Note: the PDK is modified. The flow below ran on ASAP7 with modified .lib files, in which the cells' delays, pin capacitances and power were randomly rescaled. The results are therefore not those of the original ASAP7. The other PDK files (.lef, .gds, wire RC) are unchanged.

==> src/rtl/multi_freq_counter.sv <==
// Multi-channel frequency/event counter: synchronises NUM_CH async inputs, counts rising
// edges over a programmable gate window and snapshots them. Min/max tracking: MULTI_FREQ_COUNTER_MINMAX_EN.
module multi_freq_counter #(
    parameter int NUM_CH = 4,
    parameter int CNT_W  = 32,
    parameter int GATE_W = 32,
    parameter int NBSYNC = 3
) (
    input  logic                       i_RefClk_p,
    input  logic                       i_Rst_n_p,
    input  logic [NUM_CH-1:0]          iv_Signal_p,
    input  logic [GATE_W-1:0]          iv_GatePeriod_p,
    input  logic                       i_Clear_p,
    output logic                       o_Update_p,
    output logic                       o_Update_Toggle_p,
    output logic                       o_Valid_p,
    output logic [NUM_CH*CNT_W-1:0]    ov_Count_p,
    output logic [NUM_CH-1:0]          ov_Ovf_p,
    output logic [NUM_CH-1:0]          ov_Dead_p,
    output logic [NUM_CH*CNT_W-1:0]    ov_Min_p,
    output logic [NUM_CH*CNT_W-1:0]    ov_Max_p
);

    localparam logic [GATE_W-1:0] MIN_PERIOD = GATE_W'(2);

    logic [NUM_CH-1:0] sync_q [NBSYNC];
    logic [NUM_CH-1:0] prev_q;
    logic [NUM_CH-1:0] rise;

    logic [GATE_W-1:0] gate_q;
    logic [GATE_W-1:0] period_q;
    logic              terminal;
    logic              take_snap;

    logic [CNT_W-1:0]  cnt_q [NUM_CH];
    logic [NUM_CH-1:0] sat_q;
    logic [CNT_W-1:0]  next_cnt [NUM_CH];
    logic [NUM_CH-1:0] full;
    logic [NUM_CH-1:0] snap_ovf;

    always_ff @(posedge i_RefClk_p) begin
        if (!i_Rst_n_p) begin
            for (int i = 0; i < NBSYNC; i++) sync_q[i] <= '0;
            prev_q <= '0;
        end else begin
            sync_q[0] <= iv_Signal_p;
            for (int i = 1; i < NBSYNC; i++) sync_q[i] <= sync_q[i-1];
            prev_q <= sync_q[NBSYNC-1];
        end
    end

    assign rise = sync_q[NBSYNC-1] & ~prev_q;

    // Gate 0 never terminates (period >= 2), so a stale period_q there is harmless.
    assign terminal  = (gate_q != '0) && (gate_q == period_q - GATE_W'(1));
    assign take_snap = terminal && !i_Clear_p;

    // Period is latched on the first cycle of every window, clamped to at least 2.
    always_ff @(posedge i_RefClk_p) begin
        if (!i_Rst_n_p) begin
            gate_q   <= '0;
            period_q <= '0;
        end else if (i_Clear_p) begin
            gate_q <= '0;
        end else begin
            if (gate_q == '0)
                period_q <= (iv_GatePeriod_p < MIN_PERIOD) ? MIN_PERIOD : iv_GatePeriod_p;
            if (terminal)
                gate_q <= '0;
            else
                gate_q <= gate_q + GATE_W'(1);
        end
    end

    // Saturating next count; an edge on the terminal cycle still belongs to the closing window.
    always_comb begin
        full     = '0;
        snap_ovf = '0;
        for (int k = 0; k < NUM_CH; k++) begin
            next_cnt[k] = cnt_q[k];
            full[k]     = &cnt_q[k];
            if (!full[k])
                next_cnt[k] = cnt_q[k] + CNT_W'(rise[k]);
            snap_ovf[k] = sat_q[k] | (full[k] & rise[k]);
        end
    end

    always_ff @(posedge i_RefClk_p) begin
        if (!i_Rst_n_p || i_Clear_p || terminal) begin
            for (int k = 0; k < NUM_CH; k++) cnt_q[k] <= '0;
            sat_q <= '0;
        end else begin
            for (int k = 0; k < NUM_CH; k++) cnt_q[k] <= next_cnt[k];
            sat_q <= snap_ovf;
        end
    end

    always_ff @(posedge i_RefClk_p) begin
        if (!i_Rst_n_p) begin
            o_Update_p        <= 1'b0;
            o_Update_Toggle_p <= 1'b0;
            o_Valid_p         <= 1'b0;
            ov_Count_p        <= '0;
            ov_Ovf_p          <= '0;
            ov_Dead_p         <= '0;
        end else begin
            o_Update_p <= take_snap;
            if (take_snap) begin
                o_Update_Toggle_p <= ~o_Update_Toggle_p;
                o_Valid_p         <= 1'b1;
                ov_Ovf_p          <= snap_ovf;
                for (int k = 0; k < NUM_CH; k++) begin
                    ov_Count_p[k*CNT_W +: CNT_W] <= next_cnt[k];
                    ov_Dead_p[k]                 <= (next_cnt[k] == '0);
                end
            end
        end
    end

`ifdef MULTI_FREQ_COUNTER_MINMAX_EN
    logic [CNT_W-1:0]         min_q [NUM_CH];
    logic [CNT_W-1:0]         max_q [NUM_CH];
    logic [CNT_W-1:0]         new_min [NUM_CH];
    logic [CNT_W-1:0]         new_max [NUM_CH];
    logic [NUM_CH*CNT_W-1:0]  min_out_q;
    logic [NUM_CH*CNT_W-1:0]  max_out_q;

    always_comb begin
        for (int k = 0; k < NUM_CH; k++) begin
            new_min[k] = (next_cnt[k] < min_q[k]) ? next_cnt[k] : min_q[k];
            new_max[k] = (next_cnt[k] > max_q[k]) ? next_cnt[k] : max_q[k];
        end
    end

    // Tracking state restarts on clear, but the reported values hold until the next snapshot.
    always_ff @(posedge i_RefClk_p) begin
        if (!i_Rst_n_p) begin
            for (int k = 0; k < NUM_CH; k++) begin
                min_q[k] <= '1;
                max_q[k] <= '0;
            end
            min_out_q <= '0;
            max_out_q <= '0;
        end else if (i_Clear_p) begin
            for (int k = 0; k < NUM_CH; k++) begin
                min_q[k] <= '1;
                max_q[k] <= '0;
            end
        end else if (terminal) begin
            for (int k = 0; k < NUM_CH; k++) begin
                min_q[k]                    <= new_min[k];
                max_q[k]                    <= new_max[k];
                min_out_q[k*CNT_W +: CNT_W] <= new_min[k];
                max_out_q[k*CNT_W +: CNT_W] <= new_max[k];
            end
        end
    end

    assign ov_Min_p = min_out_q;
    assign ov_Max_p = max_out_q;
`else
    assign ov_Min_p = '0;
    assign ov_Max_p = '0;
`endif

endmodule

==> config.mk <==
export PLATFORM = asap7
export DESIGN_NAME = multi_freq_counter
export DESIGN_NICKNAME = d
export VERILOG_FILES = /design/src/rtl/multi_freq_counter.sv
export SDC_FILE = /design/constraint.sdc
export NUM_CORES = 1
export LEC_CHECK = 0
export ABC_CLOCK_PERIOD_IN_PS = 1570
export BUFFER_PORTS_ARGS = -buffer_cell BUFx2_ASAP7_75t_R
export CELL_PAD_IN_SITES_DETAIL_PLACEMENT = 2
export CELL_PAD_IN_SITES_GLOBAL_PLACEMENT = 2
export CORE_ASPECT_RATIO = 1.1
export CORE_MARGIN = 1
export CORE_UTILIZATION = 39
export CORNER = WC
export CTS_CLUSTER_DIAMETER = 10
export CTS_CLUSTER_SIZE = 14
export DETAILED_ROUTE_END_ITERATION = 6
export GPL_ROUTABILITY_DRIVEN = 0
export PLACE_DENSITY = 0.94
export SETUP_SLACK_MARGIN = 5.0
export SLEW_MARGIN = 20
export SYNTH_ARGS = -nofsm -noshare
export SYNTH_HDL_FRONTEND = slang
export SYNTH_SLANG_ARGS = --single-unit
export WC_NLDM_LIB_FILES = /design/modified/asap7sc7p5t_AO_RVT_SS_nldm_211120.lib /design/modified/asap7sc7p5t_INVBUF_RVT_SS_nldm_220122.lib /design/modified/asap7sc7p5t_OA_RVT_SS_nldm_211120.lib /design/modified/asap7sc7p5t_SIMPLE_RVT_SS_nldm_211120.lib /design/modified/asap7sc7p5t_SEQ_RVT_SS_nldm_220123.lib
==> constraint.sdc <==
# times in ps, capacitances in fF
create_clock -name i_RefClk_p -period 1570 [get_ports i_RefClk_p]
set_input_delay 0 -clock i_RefClk_p [delete_from_list [all_inputs] [get_ports i_RefClk_p]]
set_output_delay 0 -clock i_RefClk_p [all_outputs]
set_load 0.5 [all_outputs]
==> asap7_excerpts/config.mk <==
# Excerpt of asap7/config.mk
# The design's config.mk overrides what is set with ?=.
export DONT_USE_CELLS          = *x1p*_ASAP7* *xp*_ASAP7*
export DONT_USE_CELLS          += SDF* ICG*
export PLACE_DENSITY ?= 0.60
export MIN_ROUTING_LAYER       ?= M2
export MIN_CLK_ROUTING_LAYER   ?= M4
export MAX_ROUTING_LAYER       ?= M7
==> asap7_excerpts/tech.lef <==
# Excerpt of asap7/lef/asap7_tech_1x_201209.lef
LAYER M2
  TYPE ROUTING ;
  DIRECTION HORIZONTAL ;
  WIDTH 0.018 ;
  PITCH 0.045 0.036 ;
END M2
LAYER M3
  TYPE ROUTING ;
  DIRECTION VERTICAL ;
  PITCH 0.036 ;
  WIDTH 0.018 ;
END M3
LAYER M4
  TYPE ROUTING ;
  DIRECTION HORIZONTAL ;
  PITCH 0.048 ;
  WIDTH 0.024 ;
END M4
LAYER M5
  TYPE ROUTING ;
  DIRECTION VERTICAL ;
  PITCH 0.048 ;
  WIDTH 0.024 ;
END M5
LAYER M6
  TYPE ROUTING ;
  DIRECTION HORIZONTAL ;
  PITCH 0.064 ;
  WIDTH 0.032 ;
END M6
LAYER M7
  TYPE ROUTING ;
  DIRECTION VERTICAL ;
  PITCH 0.064 ;
  WIDTH 0.032 ;
  TYPE ROUTING ;
  DIRECTION VERTICAL ;
END M7
# Excerpt of asap7/lef/asap7sc7p5t_28_R_1x_220121a.lef
SITE asap7sc7p5t
  CLASS CORE ;
  SIZE 0.054 BY 0.270 ;
END asap7sc7p5t
==> asap7_excerpts/setRC.tcl <==
# Excerpt of asap7/setRC.tcl
# kohm/um and fF/um, for estimates until the routed wires are extracted.
set_layer_rc -layer M2 -resistance 4.62311E-02 -capacitance 1.84542E-01
set_layer_rc -layer M3 -resistance 3.63251E-02 -capacitance 1.53955E-01
set_layer_rc -layer M4 -resistance 2.03083E-02 -capacitance 1.89434E-01
set_layer_rc -layer M5 -resistance 1.93005E-02 -capacitance 1.71593E-01
set_layer_rc -layer M6 -resistance 1.18619E-02 -capacitance 1.76146E-01
set_layer_rc -layer M7 -resistance 1.25311E-02 -capacitance 1.47030E-01
set_wire_rc -signal -resistance 3.23151E-02 -capacitance 1.73323E-01
set_wire_rc -clock -resistance 5.13971E-02 -capacitance 1.44549E-01
==> asap7_excerpts/modified/cells.lib <==
/* modified .lib (not the original values) */
/* An excerpt, not the whole library; the values are the modified ones that the flow read. It holds,
   for a selection of cell families, the type with the most total area after synthesis (run 1). Some
   cells of the worst setup path after synthesis (run 1) are included. Some of that path's arcs have
   their delay table, with only the index points near the path's slews and loads. Of an arc's
   conditions, only those that set its delay on the path are kept. Further tables are examples, with
   their first few index points only. Units and nominal conditions, the same in each file, are given
   once. Everything else is left out. */
/* /design/modified/asap7sc7p5t_AO_RVT_SS_nldm_211120.lib (modified) */
library (asap7sc7p5t_AO_RVT_SS_nldm_211120) {
  delay_model : table_lookup;
  capacitive_load_unit (1,ff);
  leakage_power_unit : "1pW";
  time_unit : "1ps";
  voltage_unit : "1V";
  nom_voltage : 0.63;
  lu_table_template (delay_template_7x7_x1) {
    variable_1 : input_net_transition;
    variable_2 : total_output_net_capacitance;
  }
  cell (AO21x1_ASAP7_75t_R) {
    area : 0.08748;
    leakage_power () {
      value : 909.475;
    }
    pin (Y) {
      direction : output;
      function : "(A1 * A2) + (B)";
      max_capacitance : 46.08;
      timing () {
        related_pin : "A1";
        timing_sense : positive_unate;
        timing_type : combinational;
        cell_rise (delay_template_7x7_x1) {
          index_1 ("5, 10, 20");
          index_2 ("0.72, 1.44, 2.88");
          values ( \
            "29.9271, 36.2954, 48.0282", \
            "31.4586, 37.8306, 49.5618", \
            "34.4206, 40.7511, 52.4861" \
          );
        }
      }
    }
    pin (A1) {
      direction : input;
      capacitance : 0.540231;
    }
    pin (A2) {
      direction : input;
      capacitance : 0.554665;
    }
    pin (B) {
      direction : input;
      capacitance : 0.555598;
    }
  }
}
/* /design/modified/asap7sc7p5t_INVBUF_RVT_SS_nldm_220122.lib (modified) */
library (asap7sc7p5t_INVBUF_RVT_SS_nldm_211120) {
  lu_table_template (delay_template_7x7_x1) {
    variable_1 : input_net_transition;
    variable_2 : total_output_net_capacitance;
  }
  power_lut_template (power_template_7x7_x1) {
    variable_1 : input_transition_time;
    variable_2 : total_output_net_capacitance;
  }
  cell (BUFx2_ASAP7_75t_R) {
    area : 0.0729;
    leakage_power () {
      value : 848.655;
    }
    pin (Y) {
      direction : output;
      function : "A";
      max_capacitance : 92.16;
      timing () {
        related_pin : "A";
        timing_sense : positive_unate;
        timing_type : combinational;
        cell_fall (delay_template_7x7_x1) {
          index_1 ("10, 20, 40");
          index_2 ("2.88, 5.76, 11.52");
          values ( \
            "27.5193, 33.927, 45.6529", \
            "30.4617, 36.8608, 48.6075", \
            "36.1629, 42.5366, 54.1614" \
          );
        }
      }
      internal_power () {
        related_pin : "A";
        rise_power (power_template_7x7_x1) {
          index_1 ("5, 10");
          index_2 ("1.44, 2.88, 5.76");
          values ( \
            "0.173906, 0.181827, 0.188026", \
            "0.171502, 0.179158, 0.185423" \
          );
        }
      }
    }
    pin (A) {
      direction : input;
      capacitance : 0.43559;
    }
  }
  cell (INVx1_ASAP7_75t_R) {
    area : 0.04374;
    leakage_power () {
      value : 551.583;
    }
    pin (Y) {
      direction : output;
      function : "!A";
      max_capacitance : 46.08;
      timing () {
        related_pin : "A";
        timing_sense : negative_unate;
        timing_type : combinational;
        cell_rise (delay_template_7x7_x1) {
          index_1 ("5, 10");
          index_2 ("0.72, 1.44");
          values ( \
            "14.2085, 20.9113", \
            "16.7389, 23.4879" \
          );
        }
      }
    }
    pin (A) {
      direction : input;
      capacitance : 0.723457;
    }
  }
}
/* /design/modified/asap7sc7p5t_OA_RVT_SS_nldm_211120.lib (modified) */
library (asap7sc7p5t_OA_RVT_SS_nldm_211120) {
  lu_table_template (delay_template_7x7_x1) {
    variable_1 : input_net_transition;
    variable_2 : total_output_net_capacitance;
  }
  power_lut_template (power_template_7x7_x1) {
    variable_1 : input_transition_time;
    variable_2 : total_output_net_capacitance;
  }
  cell (OA211x2_ASAP7_75t_R) {
    area : 0.11664;
    leakage_power () {
      value : 1324.38;
    }
    pin (Y) {
      direction : output;
      function : "(A1 * B * C) + (A2 * B * C)";
      max_capacitance : 92.16;
      timing () {
        related_pin : "A1";
        timing_sense : positive_unate;
        timing_type : combinational;
        cell_rise (delay_template_7x7_x1) {
          index_1 ("5, 10");
          index_2 ("1.44, 2.88");
          values ( \
            "35.5639, 41.6969", \
            "36.8681, 42.9861" \
          );
        }
      }
      internal_power () {
        related_pin : "C";
        when : "(!A1 * A2 * B)";
        rise_power (power_template_7x7_x1) {
          index_1 ("5, 10");
          index_2 ("1.44, 2.88");
          values ( \
            "0.2264, 0.232333", \
            "0.225336, 0.231286" \
          );
        }
      }
    }
    pin (A1) {
      direction : input;
      capacitance : 0.543022;
    }
    pin (A2) {
      direction : input;
      capacitance : 0.577684;
    }
    pin (B) {
      direction : input;
      capacitance : 0.43793;
    }
    pin (C) {
      direction : input;
      capacitance : 0.450187;
    }
  }
}
/* /design/modified/asap7sc7p5t_SIMPLE_RVT_SS_nldm_211120.lib (modified) */
library (asap7sc7p5t_SIMPLE_RVT_SS_nldm_211120) {
  lu_table_template (delay_template_7x7_x1) {
    variable_1 : input_net_transition;
    variable_2 : total_output_net_capacitance;
  }
  cell (AND2x2_ASAP7_75t_R) {
    area : 0.08748;
    leakage_power () {
      value : 1761.6;
    }
    pin (Y) {
      direction : output;
      function : "(A * B)";
      max_capacitance : 92.16;
      timing () {
        related_pin : "B";
        timing_sense : positive_unate;
        timing_type : combinational;
        cell_rise (delay_template_7x7_x1) {
          index_1 ("20, 40");
          index_2 ("1.44, 2.88");
          values ( \
            "36.4773, 42.7671", \
            "43.4615, 49.7257" \
          );
        }
      }
    }
    pin (A) {
      direction : input;
      capacitance : 0.474346;
    }
    pin (B) {
      direction : input;
      capacitance : 0.519811;
    }
  }
  cell (NAND2x1_ASAP7_75t_R) {
    area : 0.08748;
    leakage_power () {
      value : 917.91;
    }
    pin (Y) {
      direction : output;
      function : "(!A) + (!B)";
      max_capacitance : 46.08;
      timing () {
        related_pin : "A";
        timing_sense : negative_unate;
        timing_type : combinational;
        cell_rise (delay_template_7x7_x1) {
          index_1 ("5, 10");
          index_2 ("0.72, 1.44");
          values ( \
            "14.0395, 18.4912", \
            "15.5816, 20.0715" \
          );
        }
      }
    }
    pin (A) {
      direction : input;
      capacitance : 0.878654;
    }
    pin (B) {
      direction : input;
      capacitance : 0.878222;
    }
  }
  cell (NOR2x1_ASAP7_75t_R) {
    area : 0.08748;
    leakage_power () {
      value : 1041.45;
    }
    pin (Y) {
      direction : output;
      function : "(!A * !B)";
      max_capacitance : 46.08;
      timing () {
        related_pin : "A";
        timing_sense : negative_unate;
        timing_type : combinational;
        cell_rise (delay_template_7x7_x1) {
          index_1 ("5, 10");
          index_2 ("0.72, 1.44");
          values ( \
            "12.4108, 16.5494", \
            "13.8634, 18.0326" \
          );
        }
      }
    }
    pin (A) {
      direction : input;
      capacitance : 1.16585;
    }
    pin (B) {
      direction : input;
      capacitance : 1.18501;
    }
  }
  cell (OR3x1_ASAP7_75t_R) {
    area : 0.08748;
    leakage_power () {
      value : 925.34;
    }
    pin (Y) {
      direction : output;
      function : "(A) + (B) + (C)";
      max_capacitance : 46.08;
    }
    pin (A) {
      direction : input;
      capacitance : 0.532704;
    }
    pin (B) {
      direction : input;
      capacitance : 0.495576;
    }
    pin (C) {
      direction : input;
      capacitance : 0.496081;
    }
  }
  cell (OR5x1_ASAP7_75t_R) {
    area : 0.11664;
    pin (Y) {
      direction : output;
      function : "(A) + (B) + (C) + (D) + (E)";
      max_capacitance : 46.08;
      timing () {
        related_pin : "C";
        timing_sense : positive_unate;
        timing_type : combinational;
        cell_fall (delay_template_7x7_x1) {
          index_1 ("40, 80, 160, 320");
          index_2 ("2.88, 5.76, 11.52");
          values ( \
            "119.313, 142.797, 182.985", \
            "127.801, 151.228, 191.502", \
            "140.868, 164.902, 206.059", \
            "160.014, 185.188, 226.879" \
          );
        }
      }
    }
    pin (A) {
      direction : input;
      capacitance : 0.468566;
    }
    pin (B) {
      direction : input;
      capacitance : 0.421697;
    }
    pin (C) {
      direction : input;
      capacitance : 0.420198;
    }
    pin (D) {
      direction : input;
      capacitance : 0.42144;
    }
    pin (E) {
      direction : input;
      capacitance : 0.45752;
    }
  }
  cell (TIELOx1_ASAP7_75t_R) {
    area : 0.04374;
    leakage_power () {
      value : 0.822282;
    }
    pin (L) {
      direction : output;
      function : "0";
    }
  }
  cell (XNOR2x2_ASAP7_75t_R) {
    area : 0.16038;
    leakage_power () {
      value : 1475.98;
    }
    pin (Y) {
      direction : output;
      function : "(A * B) + (!A * !B)";
      max_capacitance : 92.16;
    }
    pin (A) {
      direction : input;
      capacitance : 0.766862;
    }
    pin (B) {
      direction : input;
      capacitance : 0.729972;
    }
  }
  cell (XOR2x2_ASAP7_75t_R) {
    area : 0.16038;
    pin (Y) {
      direction : output;
      function : "(A * !B) + (!A * B)";
      max_capacitance : 92.16;
      timing () {
        related_pin : "B";
        timing_sense : negative_unate;
        timing_type : combinational;
        when : "A";
        cell_rise (delay_template_7x7_x1) {
          index_1 ("20, 40, 80");
          index_2 ("1.44, 2.88");
          values ( \
            "71.9438, 80.021", \
            "80.91, 88.9649", \
            "94.2813, 102.316" \
          );
        }
      }
    }
    pin (A) {
      direction : input;
      capacitance : 0.720167;
    }
    pin (B) {
      direction : input;
      capacitance : 0.765983;
    }
  }
}
/* /design/modified/asap7sc7p5t_SEQ_RVT_SS_nldm_220123.lib (modified) */
library (asap7sc7p5t_SEQ_RVT_SS_nldm_220123) {
  lu_table_template (delay_template_7x7) {
    variable_1 : input_net_transition;
    variable_2 : total_output_net_capacitance;
  }
  power_lut_template (passive_power_template_7x1) {
    variable_1 : input_transition_time;
  }
  cell (DFFHQNx1_ASAP7_75t_R) {
    area : 0.2916;
    leakage_power () {
      value : 1731.53;
    }
    pin (QN) {
      direction : output;
      function : "IQN";
      max_capacitance : 46.08;
      timing () {
        related_pin : "CLK";
        timing_sense : non_unate;
        timing_type : rising_edge;
        cell_fall (delay_template_7x7) {
          index_1 ("5, 10");
          index_2 ("2.88, 5.76, 11.52");
          values ( \
            "133.688, 161.866, 208.041", \
            "136.384, 164.57, 210.737" \
          );
        }
      }
    }
    pin (CLK) {
      direction : input;
      capacitance : 0.477903;
      internal_power () {
        when : "(!D * !QN)";
        fall_power (passive_power_template_7x1) {
          index_1 ("5, 10, 20");
          values ( \
            "0.528023, 0.525563, 0.520769" \
          );
        }
      }
    }
    pin (D) {
      direction : input;
      capacitance : 0.561457;
    }
    ff (IQN,IQNN) {
      clocked_on : "CLK";
      next_state : "!D";
    }
  }
}
Results with the modified .lib:
# The excerpt's cells in the synthesized netlist (run 1)
# synth_cell_usage
lib_cell	n	total_area_um2
DFFHQNx1	351	102.352
BUFx2	387	28.212
OA211x2	163	19.012
AND2x2	190	16.621
XNOR2x2	84	13.472
XOR2x2	83	13.312
OR3x1	140	12.247
AO21x1	131	11.460
INVx1	194	8.486
NAND2x1	83	7.261
NOR2x1	59	5.161
OR5x1	42	4.899
TIELOx1	1	0.044
types not in the excerpt (24)	422	48.551
total	2330	291.090

# Worst setup path after synthesis (run 1), arc by arc
# Ideal clock, no wire load.
# synth_launch
path_type	register -> register
launch_clk_at_ps	0.0
# synth_arcs
lib_cell	pins	edge_in_out	input_slew_ps	load_fF	arc_delay_ps
DFFHQNx1	CLK->QN	rise->fall	0.0	3.63	138.3
OR5x1	C->Y	fall->fall	91.6	3.29	133.1
OR5x1	E->Y	fall->fall	69.7	3.15	130.8
OR5x1	D->Y	fall->fall	68.0	0.51	101.1
BUFx3	A->Y	fall->fall	31.7	6.78	36.4
OR4x1	C->Y	fall->fall	24.2	0.44	74.0
BUFx2	A->Y	fall->fall	27.2	4.60	36.3
OR3x1	B->Y	fall->fall	24.4	2.47	76.1
XOR2x2	B->Y	fall->rise	46.8	0.52	78.0
AND2x2	B->Y	rise->rise	20.8	0.56	32.9
# synth_capture
arrival_time_ps	837.1
required_ps	1527.8
setup_slack_ps	690.7

Results with the modified .lib:
==> results of run 1 <==
-- per-layer routing --
metal | track usage (%) | share of wire, % | wire [um] | vias up
M4 | 2.551 | 7.5 | 591 | 280
M5 | 2.125 | 3.4 | 264 | 0
M7 | 0 | 0 | 0 | -
M6 | 0 | 0 | 0 | 0
M1 | - | - | - | 7897
M2 | 21.55 | 36 | 2827 | 11795
M3 | 24.19 | 53 | 4181 | 1135
-- power by group --
part	internal, mW	total, mW	switching (mW)
Sequential	0.249	0.253	0.00343
Clock	0.124	0.202	0.0773
Combinational	0.0284	0.0539	0.0236
Total	0.402	0.509	0.104
-- worst max path at each step --
stage           startpoint            to  slack, ps  depth (start not counted)
2_1_floorplan    gate_q[2]    gate_q[30]        691                          9
3_3_place_gp   period_q[4]    gate_q[19]        523                          9
3_5_place_dp   period_q[4]    gate_q[19]        492                          9
4_1_cts        period_q[4]    gate_q[19]        484                          9
5_1_grt        period_q[4]  cnt_q[3][31]        435                          9
6_report       period_q[4]  cnt_q[3][31]        456                          9
-- worst reg2reg max path, stage delays in order (launching register included) --
cell and delay [ps]:
DFFHQNx1_ASAP7_75t_R 157, AND3x1_ASAP7_75t_R 135, AND5x1_ASAP7_75t_R 172, AOI21x1_ASAP7_75t_R 64
OR4x1_ASAP7_75t_R 121, AO211x2_ASAP7_75t_R 56, OR4x1_ASAP7_75t_R 103, OA21x2_ASAP7_75t_R 82
BUFx3_ASAP7_75t_R 78, AND2x2_ASAP7_75t_R 126
-- Yosys cell counts (all sizes together) (2+ instances only) --
library cell	n
NAND3	7
AND2	190
DFFHQN	351
AO22	5
OR5	42
OA211	163
BUF	400
OR3	140
AOI221	4
NOR2	59
OR4	66
XNOR2	85
INV	194
AO211	2
AOI22	7
AOI21	18
AOI211	15
AO32	3
AND3	54
XOR2	83
AND5	27
AO221	4
OA21	18
NAND2	83
AO21	131
OA31	3
OR2	59
NOR3	31
AO31	4
AND4	42
OAI21	38
-- timing repair --
action	4_1_cts	5_1_grt
hold buffers	149	0
hold endpoints to repair	42	0
setup endpoints to repair	0	0
setup buffers	0	0
-- cell usage in the layout, fill, tap and decap left out, drive strengths merged, types with 4 or more instances in the layout --
master	instances
OR3	140
AND4	42
AOI22	7
AND5	27
XNOR2	85
OR2	59
AND3	54
NAND3	7
AOI21	18
DFFHQN	351
BUF	378
TIELO	256
AO21	131
AOI221	4
OR4	66
OR5	42
OA21	18
AO22	5
AO31	4
OA211	163
NAND2	83
AND2	190
AOI211	15
NOR3	31
OAI21	38
INV	197
XOR2	83
NOR2	59
AO221	4
-- sequential cells by signal (all words and copies together), names as in the netlist --
name               count
sat_q                  4
gate_q                32
cnt_q                128
o_Valid_p              1
o_Update_p             1
ov_Count_p           128
o_Update_Toggle_p      1
period_q              32
ov_Dead_p              4
ov_Ovf_p               4
sync_q                12
prev_q                 4
-- final cells by class --
cell class                      count  area [um2]
Clock buffer                       32       9.244
Clock inverter                      3      0.2624
Fill cell                        4569       419.6
Inverter                          194       8.515
Multi-Input combinational cell   1384       150.7
Sequential cell                   351       102.4
Tap cell                          263       7.669
Tie cell                          256       11.20
Timing Repair Buffer              346       26.77
-- metrics by stage --
step / cells / hold WS (ps) / area, um2 / utilization [%]
after CTS: 2825 / 0.5250 / 315.4 / 42.83
after global routing: 2829 / 6.400 / 316.8 / 43.02
after floorplan: 2585 / 6.018 / 302.2 / -
final: 2829 / 11.55 / 316.8 / 43.02
after detailed placement: 2641 / 28.52 / 295.0 / 40.06
after global placement: 2641 / 28.53 / 295.0 / 40.06
-- cells by family after synthesis --
group                     share of synthesized area, %
DFF                                              35.16
and+or+nand+nor                                  26.35
xor gates and xnor gates                         9.261
buffers and inverters                            13.04
AOI/OAI and AO/OA                                16.18
other                                          0.01503
==> implementation parameters, run 1 <==
Parameter                              Value

Run status
  Outcome ... finished, final reports clean

Routing
  Antenna Violating Nets Remaining ... 0
  Overall via count from detail_route ... 21.11k
  WL final ... 7865 um
  Number of optimization iterations in the first detailed-route pass ... 4
  Average wire length per cell after detail routing ... 2.780 um
  Detail-routed via count per cell ... 7.461
  Initial detailed-routing violation count ... 325
  DR DRC count ... 0

Setup path
  Critical path data required time ... 1659 ps
  Logic depth of the worst register-to-register path ... 9
  Largest driver fanout on the critical path ... 67
  Worst stage delay on the critical path ... 171 ps
  Reg-to-reg setup timing slack ... 456 ps
  Crit-path slowest cell ... AND5x1_ASAP7_75t_R
  Worst path arrival time ... 1203 ps
  Kind of critical path ... register to register
  Number of buffer and inverter stages on the critical path ... 1
  Cell family with the largest share of critical-path delay ... simple AND/OR/NAND/NOR gates
  Cell chain of the critical path ... AND3x1 -> AND5x1 -> AOI21x1 -> OR4x1 -> AO211x2 -> OR4x1 -> OA21x2 -> BUFx3 -> AND2x2
  Reg-to-reg endpoint ... cnt_q[3][31]
  Crit Reg-Reg Startpoint ... period_q[4]
  Kind of launch point of the worst setup path ... register
  Kind of end point of the critical path ... register
  Critical path's most frequent cell ... OR4x1_ASAP7_75t_R

GRT
  Global-route total usage across every layer ... 10.50%
  Largest net degree at the start of global routing ... 120
  Wire length of the first global-routing pass ... 11,690 um
  Via count of the first global-routing pass ... 20.81k
  Leftover overflow at the end of global routing ... 0

Clock network
  Post-CTS resize count ... 0
  CTS tree ... done
  Number of buffers on the longest clock path ... 3
  Clock sink count ... 351
  H-tree depth reported by CTS ... 1
  Clock latency reported for the late side of the worst-skew pair ... 111 ps
  Clock transition at the registers of the reported paths ... 19 ps
  Clock root buffer ... BUFx8_ASAP7_75t_R
  Clock buffers created by TritonCTS ... 29

Floorplanning
  Number of top-level pins ... 434
  Core box area ... 736.4 um2
  Chip height ... 30.65 um
  Site Rows ... 105
  Starting Density ... 39.53%
  Die Outline Area ... 859.8 um2
  Die boundary width ... 28.05 um

Final layout
  Total inserted antenna cells ... 0
  Layout net count ... 2,601
  Area growth from synthesis to layout ... 8.815%
  Share of final-layout standard cells stronger than drive strength 1 ... 38.62%

Synthesis
  Post-synthesis sequential area ratio ... 35.16%
  Mean instance size in the synthesized netlist ... 0.1249 um2
  Register bit count reported by yosys ... 351
  Count of cell types in the netlist ... 37
  Area contributors post-synth ... DFFHQNx1_ASAP7_75t_R, BUFx2_ASAP7_75t_R, OA211x2_ASAP7_75t_R, AND2x2_ASAP7_75t_R, XNOR2x2_ASAP7_75t_R
  Post-synthesis cell area ... 291.1 um2
  Area leader, netlist ... DFFHQNx1_ASAP7_75t_R
  Syn. warnings ... 2
  Share of Yosys cell area claimed by the top area cell type ... 35.16%
  Dominant register cell in the synthesized netlist ... DFFHQNx1_ASAP7_75t_R
  Share of synthesized registers carrying an async set or reset ... 0%
  Gate Count Post-Synth ... 2,330

Timing
  Setup WS post-layout ... 455.6 ps
  Minimum clock period after layout ... 1114 ps
  Final setup violating endpoints ... 0
  Final Hold Vio Count ... 0
  Max-slew violation count ... 0
  Fmax achieved ... 0.8974 GHz
  Portion of the clock cycle consumed by the worst path in the final layout ... 70.98%
  Transition time at the pin with the least slew margin ... 249.6 ps
  Worst setup skew after layout ... 13.04 ps
  Relative max-transition margin ... 22.00%
  Unrepaired setup endpoints after global routing ... false
  Summed negative setup slack over all endpoints ... 0 ps

Placed design
  Pre-CTS setup slack ... 491.7 ps
  Count of input and output buffers ... 177
  Half-perimeter wire length of the detailed placement result ... 5416 um

Worst hold path
  Worst Hold Endpoint ... period_q[31]
  Hold Path Cell Cnt ... 6
  Worst Min Path Start ... iv_GatePeriod_p[31]
  Hold/Removal Path Class ... primary input to register

Pwr
  Static leakage ... 2570 nW
  IR Drop Worst-Case VDD ... 0.0008857 V
  P per Cell Area ... 1607 nW/um2
  PnR Total Power ... 508.9 uW

Job
  Number of maximum-capacitance violations ... 0
Note: power is estimated with default switching activity, not from simulation.
==> run 2, diff against run 1 <==
Settings changed: ABC_CLOCK_PERIOD_IN_PS 1570 to 1150, CORE_UTILIZATION 39 to 36, PLACE_DENSITY 0.94 to 0.88.
Clock period 1570 ps to 1150 ps, I/O delays scaled along.
Results with the modified .lib:
==> run 2 against run 1 <==
Effect of this change: register-to-register slack got worse by 310 ps; critical path type unchanged; sequential share of layout area decreased by 0.13 points; hold slack got worse by 3.0 ps; non-clock buffer count increased by 10; die area increased by 7.8%; via count decreased by 0.82%; fmax increased by 11%; critical endpoint is now ov_Count_p[66]; clock power increased by 44%; largest cell class unchanged.
==> implementation parameters, run 2 (synthesis gave the netlist of run 1 again) <==
Parameter                              Value

Floorplanning
  Number of top-level pins ... 434
  Core box area ... 803.5 um2
  Chip height ... 31.82 um
  Site Rows ... 110
  Die Outline Area ... 926.4 um2
  Starting Density ... 36.23%
  Die boundary width ... 29.11 um

Worst hold path
  Hold/Removal Path Class ... primary input to register
  Worst Min Path Start ... i_Clear_p
  Worst Hold Endpoint ... o_Update_Toggle_p
  Hold Path Cell Cnt ... 6

Routing
  DR DRC count ... 0
  Overall via count from detail_route ... 20.93k
  Initial detailed-routing violation count ... 396
  Antenna Violating Nets Remaining ... 0
  Routed length on M2 ... 2916 um
  Detail Route M4 WL ... 581 um
  Number of optimization iterations in the first detailed-route pass ... 3
  WL final ... 7952 um
  Average wire length per cell after detail routing ... 2.785 um
  Wire length on M3 ... 4156 um
  Detail-routed via count per cell ... 7.332

Final layout
  Final Non-Filler Cells ... 2,855
  Commonest cells after routing, fill and taps aside ... DFFHQNx1_ASAP7_75t_R, BUFx2_ASAP7_75t_R, TIELOx1_ASAP7_75t_R, INVx1_ASAP7_75t_R, AND2x2_ASAP7_75t_R
  Area growth from synthesis to layout ... 9.256%
  Regs by FF count ... cnt_q: 128 flops, ov_Count_p: 128 flops
  Share of final-layout standard cells stronger than drive strength 1 ... 38.93%
  Layout net count ... 2,613
  Leading cell type in the layout, fill and taps excluded ... DFFHQNx1_ASAP7_75t_R
  Number of fill cells in the layout ... 4,894
  Total inserted antenna cells ... 0

Timing
  Fmax achieved ... 0.9986 GHz
  Unrepaired setup endpoints after global routing ... false
  Summed negative setup slack over all endpoints ... 0 ps
  Portion of the clock cycle consumed by the worst path in the final layout ... 87.08%
  Final setup violating endpoints ... 0
  Transition time at the pin with the least slew margin ... 241.4 ps
  Worst setup skew after layout ... 14.51 ps
  Final Hold Vio Count ... 0
  Minimum clock period after layout ... 1001 ps
  Relative max-transition margin ... 24.58%
  Max-slew violation count ... 0
  Setup WS post-layout ... 148.6 ps

Clock network
  H-tree depth reported by CTS ... 1
  Clock sink count ... 351
  Post-CTS Setup Bufs ... 0
  Clock latency reported for the late side of the worst-skew pair ... 112 ps
  Number of buffers on the longest clock path ... 3
  Clock root buffer ... BUFx8_ASAP7_75t_R
  CTS tree ... done
  Clock transition at the registers of the reported paths ... 16 ps
  Clock buffers created by TritonCTS ... 31

GRT
  GRT Max-Usage Layer ... M3
  Global-route total usage across every layer ... 9.924%
  Leftover overflow at the end of global routing ... 0
  Via count of the first global-routing pass ... 20.66k
  Wire length of the first global-routing pass ... 11,840 um
  Largest net degree at the start of global routing ... 77
  GR Layer Usage M2 ... 20.90%
  M4 track demand over resource ... 2.244%
  Global-route track usage on M3 ... 22.45%

Setup path
  Kind of critical path ... register to register
  Crit Reg-Reg Startpoint ... period_q[4]
  Logic depth of the worst register-to-register path ... 10
  Worst stage delay on the critical path ... 154 ps
  Critical path data required time ... 1240 ps
  Reg-to-reg endpoint ... ov_Count_p[66]
  Kind of end point of the critical path ... register
  Number of buffer and inverter stages on the critical path ... 2
  Reg-to-reg setup timing slack ... 149 ps
  Largest driver fanout on the critical path ... 38
  Worst path arrival time ... 1092 ps
  Cell chain of the critical path ... AND3x1 -> AND5x1 -> BUFx3 -> AND5x1 -> XNOR2x2 -> OR5x1 -> OR3x1 -> BUFx3 -> OR3x1 -> OA211x2
  Crit-path slowest cell ... DFFHQNx1_ASAP7_75t_R
  Kind of launch point of the worst setup path ... register
  Cell family with the largest share of critical-path delay ... simple AND/OR/NAND/NOR gates

Pwr
  IR Drop Worst-Case VDD ... 0.001803 V
  Static leakage ... 2568 nW
  PnR Total Power ... 707.7 uW
  P per Cell Area ... 2225 nW/um2

Run status
  Outcome ... finished, final reports clean

Placed design
  Half-perimeter wire length of the detailed placement result ... 5575 um
  Cell Count Post-Placement ... 2,662
  Pre-CTS setup slack ... 176.3 ps
  Count of input and output buffers ... 177

Job
  Number of maximum-capacitance violations ... 0
==> run 2: layer usage <==
metal / vias up / share of wire, %
M1: 7921 / -
M2: 11662 / 37
M3: 1070 / 52
M4: 281 / 7.3
M5: 0 / 3.7
M6: 0 / 0
M7: - / 0
==> run 2: repair_timing <==
item | 4_1_cts | 5_1_grt
hold buffers | 155 | 0
resized for setup | 0 | 0
hold endpoints to repair | 74 | 0
==> run 2: worst min-delay path, cell delays in order <==
cell                delay (ps)
BUFx2_ASAP7_75t_R           16
BUFx2_ASAP7_75t_R           24
BUFx2_ASAP7_75t_R           25
NOR3x1_ASAP7_75t_R          17
AND3x1_ASAP7_75t_R          29
OA21x2_ASAP7_75t_R          33
==> run 2: worst max path at each step <==
| stage | startpoint | endpoint | slack [ps] | cells after the start |
|---|---|---|---|---|
| 2_1_floorplan | gate_q[2] | gate_q[30] | 271 | 9 |
| 3_3_place_gp | period_q[4] | ov_Count_p[101] | 198 | 11 |
| 3_5_place_dp | period_q[4] | ov_Count_p[102] | 176 | 11 |
| 4_1_cts | period_q[4] | ov_Count_p[66] | 163 | 10 |
| 5_1_grt | period_q[4] | ov_Count_p[102] | 121 | 9 |
| 6_report | period_q[4] | ov_Count_p[66] | 149 | 10 |
==> run 2: layout make-up <==
class	instances	area, um2	share of cell area, %
multi-input combinational	1384	150.7	47.40
timing repair buffer	356	26.74	8.408
sequential	351	102.4	32.18
tap	276	8.048	2.531
clock buffer	32	9.652	3.035
clock inverter	6	0.7873	0.2476
tie	256	11.20	3.521
inverter	194	8.515	2.677
==> run 2: power by group <==
part / switching (mW) / internal, mW
registers: 0.00467 / 0.340
clock network: 0.110 / 0.180
logic: 0.0323 / 0.0381
==> run 2: through the flow <==
step	hold WS, ps	utilization [%]	area [um2]
global placement	27.90	36.88	296.3
CTS	0.01875	39.58	318.0
floorplan	6.018	-	302.2
global route	1.788	39.58	318.0
finish	8.572	39.58	318.0
detailed placement	28.43	36.88	296.3
==> run 3, diff against run 2 <==
Settings changed: ABC_AREA set to 1, BUFFER_PORTS_ARGS -buffer_cell BUFx2_ASAP7_75t_R to unset, CORE_UTILIZATION 36 to 40, DONT_BUFFER_PORTS set to 1, PLACE_DENSITY 0.88 to unset, PLACE_DENSITY_LB_ADDON set to 0.08.
Results with the modified .lib:
==> run 3 against run 2 <==
Effect of this change: non-clock buffer count fell by 108; worst setup slack improved by 66 ps; final area up 16%; register-to-register slack gained 66 ps; sequential power hardly changed; die area is 7.5% higher; total power rose by 5.5%; combinational power up 52%; global-route usage is 0.41 points higher; wire length up 8.6%; highest routed layer unchanged.
==> implementation parameters, run 3 <==
Parameter                              Value

Routing
  Overall via count from detail_route ... 22.20k
  Initial detailed-routing violation count ... 217
  DR DRC count ... 0
  Wire length on M3 ... 4606 um
  Antenna Violating Nets Remaining ... 0
  WL final ... 8639 um
  Routed length on M2 ... 3098 um
  Detail Route M4 WL ... 548 um
  Average wire length per cell after detail routing ... 2.471 um
  Number of optimization iterations in the first detailed-route pass ... 4
  Detail-routed via count per cell ... 6.351

Synthesis
  Area contributors post-synth ... DFFHQNx1_ASAP7_75t_R, NOR2x1_ASAP7_75t_R, NAND2x1_ASAP7_75t_R, BUFx2_ASAP7_75t_R, OAI21x1_ASAP7_75t_R
  Dominant register cell in the synthesized netlist ... DFFHQNx1_ASAP7_75t_R
  Area leader, netlist ... DFFHQNx1_ASAP7_75t_R
  Mean instance size in the synthesized netlist ... 0.1143 um2
  Count of cell types in the netlist ... 34
  Post-synthesis sequential area ratio ... 29.30%
  Post-synthesis cell area ... 349.4 um2
  Most common cell in the netlist ... NOR2x1_ASAP7_75t_R
  Gate Count Post-Synth ... 3,058
  Share of Yosys cell area claimed by the top area cell type ... 29.30%
  Syn. warnings ... 2
  Register bit count reported by yosys ... 351
  Share of synthesized registers carrying an async set or reset ... 0%
  Commonest cells post-synth ... NOR2x1_ASAP7_75t_R, NAND2x1_ASAP7_75t_R, INVx1_ASAP7_75t_R, DFFHQNx1_ASAP7_75t_R, BUFx2_ASAP7_75t_R

Final layout
  Final Non-Filler Cells ... 3,496
  Layout net count ... 3,243
  Final cell utilization of the core ... 42.58%
  Regs by FF count ... cnt_q: 128 flops, ov_Count_p: 128 flops
  Area growth from synthesis to layout ... 5.546%
  Number of fill cells in the layout ... 5,807
  Final design instance area without fill ... 368.8 um2
  Commonest cells after routing, fill and taps aside ... NOR2x1_ASAP7_75t_R, NAND2x1_ASAP7_75t_R, INVx1_ASAP7_75t_R, DFFHQNx1_ASAP7_75t_R, TIELOx1_ASAP7_75t_R
  Leading cell type in the layout, fill and taps excluded ... NOR2x1_ASAP7_75t_R
  Share of final-layout standard cells stronger than drive strength 1 ... 20.40%
  Total inserted antenna cells ... 0

Timing
  Relative max-transition margin ... 26.05%
  Transition time at the pin with the least slew margin ... 236.6 ps
  Max-slew violation count ... 0
  Final Hold Vio Count ... 0
  Summed negative setup slack over all endpoints ... 0 ps
  Portion of the clock cycle consumed by the worst path in the final layout ... 81.38%
  Final setup violating endpoints ... 0
  Unrepaired setup endpoints after global routing ... false
  WHS ... 8.696 ps
  Minimum clock period after layout ... 935.9 ps
  Worst setup skew after layout ... 14.07 ps
  Fmax achieved ... 1.069 GHz
  Setup WS post-layout ... 214.1 ps

Clock network
  Clock latency reported for the late side of the worst-skew pair ... 114 ps
  Clock transition at the registers of the reported paths ... 18 ps
  Clock sink count ... 351
  CTS tree ... done
  H-tree depth reported by CTS ... 1
  Number of buffers on the longest clock path ... 3
  Clock root buffer ... BUFx8_ASAP7_75t_R
  Post-CTS Setup Bufs ... 0
  Clock buffers created by TritonCTS ... 30

Floorplanning
  Core box area ... 866.0 um2
  Number of top-level pins ... 434
  Chip height ... 33.00 um
  Die boundary width ... 30.18 um
  Die Outline Area ... 995.8 um2
  Starting Density ... 40.35%
  Site Rows ... 114

Setup path
  Largest driver fanout on the critical path ... 30
  Kind of launch point of the worst setup path ... register
  Cell family with the largest share of critical-path delay ... simple AND/OR/NAND/NOR gates
  Kind of end point of the critical path ... register
  Total number of cells along the worst setup path ... 18
  Cell chain of the critical path ... NAND2x1 -> INVx1 -> NAND3x2 -> NOR2x2 -> NAND2x2 -> NAND2x1 -> NAND2x1 -> NAND2x1 -> NAND2x1 -> NOR3x1 -> NAND3x2 -> NOR2x2 -> NAND2x1 -> BUFx6f -> OAI21x1 -> BUFx2 -> NOR2x1 -> BUFx2
  Critical path data required time ... 1234 ps
  Number of buffer and inverter stages on the critical path ... 4
  Crit Reg-Reg Startpoint ... period_q[18]
  Worst stage delay on the critical path ... 176 ps
  Reg-to-reg endpoint ... o_Update_Toggle_p
  Worst setup path endpoint ... o_Update_Toggle_p
  Worst setup startpoint ... period_q[18]
  Reg-to-reg setup timing slack ... 214 ps
  Crit-path slowest cell ... DFFHQNx1_ASAP7_75t_R
  Logic depth of the worst register-to-register path ... 18
  Kind of critical path ... register to register
  Critical path's most frequent cell ... NAND2x1_ASAP7_75t_R
  Worst path arrival time ... 1019 ps

GRT
  Wire length of the first global-routing pass ... 12,980 um
  Leftover overflow at the end of global routing ... 0
  Global-route total usage across every layer ... 10.34%
  Via count of the first global-routing pass ... 23.06k
  Largest net degree at the start of global routing ... 72

Pwr
  PnR Total Power ... 746.7 uW
  Static leakage ... 2822 nW
  IR Drop Worst-Case VDD ... 0.0009887 V
  P per Cell Area ... 2025 nW/um2

Placed design
  Cell Area, Placed ... 341.8 um2
  Count of input and output buffers ... 0
  Pre-CTS setup slack ... 238.3 ps
  Half-perimeter wire length of the detailed placement result ... 6468 um
  Cell Count Post-Placement ... 3,230

Run status
  Outcome ... finished, final reports clean

Job
  Number of maximum-capacitance violations ... 0

Worst hold path
  Hold/Removal Path Class ... primary input to register
  Hold Path Cell Cnt ... 6
[run 3: cell count changes in the layout (fill, tap and decap cells not counted), moves of 42 or more]
cell,before,now
NOR2x1_ASAP7_75t_R,59,645
NAND2x1_ASAP7_75t_R,83,441
INVx1_ASAP7_75t_R,193,404
OAI21x1_ASAP7_75t_R,38,207
OA211x2_ASAP7_75t_R,163,21
OR3x1_ASAP7_75t_R,140,7
AO21x1_ASAP7_75t_R,131,5
NAND3x1_ASAP7_75t_R,7,129
BUFx2_ASAP7_75t_R,331,224
XNOR2x2_ASAP7_75t_R,84,21
OR2x2_ASAP7_75t_R,59,1
OR4x1_ASAP7_75t_R,66,10
AND2x2_ASAP7_75t_R,190,147
OR5x1_ASAP7_75t_R,42,0
[run 3: worst min path at each step]
stage | from | endpoint | slack, ps
after floorplan | iv_Signal_p[0] | sync_q[0][0] | 6
after global placement | iv_Signal_p[0] | sync_q[0][0] | 6
after detailed placement | i_Rst_n_p | o_Valid_p | 2
after CTS | iv_GatePeriod_p[0] | period_q[0] | 0.3
after global routing | iv_GatePeriod_p[0] | period_q[0] | 0.2
final | iv_GatePeriod_p[0] | period_q[0] | 9
[run 3: report_power, final]
group          internal, mW  switching, mW  total [mW]
clock                 0.180          0.111       0.291
combinational        0.0523         0.0556       0.110
sequential            0.340        0.00481       0.345
total                 0.573          0.171       0.747
[run 3: logic make-up after synthesis]
family / count (synthesis) / share of synthesized area [%]
AO/OA/AOI/OAI: 303 / 9.894
XOR/XNOR: 100 / 4.590
buffers and inverters: 795 / 13.68
flip-flops: 351 / 29.30
other: 1 / 0.01252
AND/OR/NAND/NOR: 1508 / 42.53
[run 3: worst min-delay path: stages]
cell	delay, ps
BUFx2_ASAP7_75t_R	18
BUFx2_ASAP7_75t_R	21
OA21x2_ASAP7_75t_R	22
BUFx2_ASAP7_75t_R	22
OA211x2_ASAP7_75t_R	44
BUFx2_ASAP7_75t_R	24
[run 3: final cells by class]
cell class              instances  area (um2)  share of cell area [%]
repair buffers                248       19.71                   5.346
inverters                     406       17.82                   4.832
tie cells                     256       11.20                   3.037
flip-flops and latches        351       102.4                   27.76
clock inverters                 5      0.4082                  0.1107
well taps                     286       8.340                   2.262
multi-input cells            1911       199.2                   54.02
clock buffers                  33       9.739                   2.641
[run 3: layer usage]
metal | track usage, % | up-vias | part of all wire [%]
M1 | - | 8990 | -
M2 | 20.32 | 12075 | 36
M3 | 24.08 | 806 | 53
M4 | 2.751 | 332 | 6.3
M5 | 2.543 | 0 | 4.5
M6 | 0 | 0 | 0
M7 | 0 | - | 0
[run 3: repair_timing]
action                                  CTS  global route
hold endpoints to repair                220             0
hold buffers                            226             0
endpoints found under the setup margin    0             0
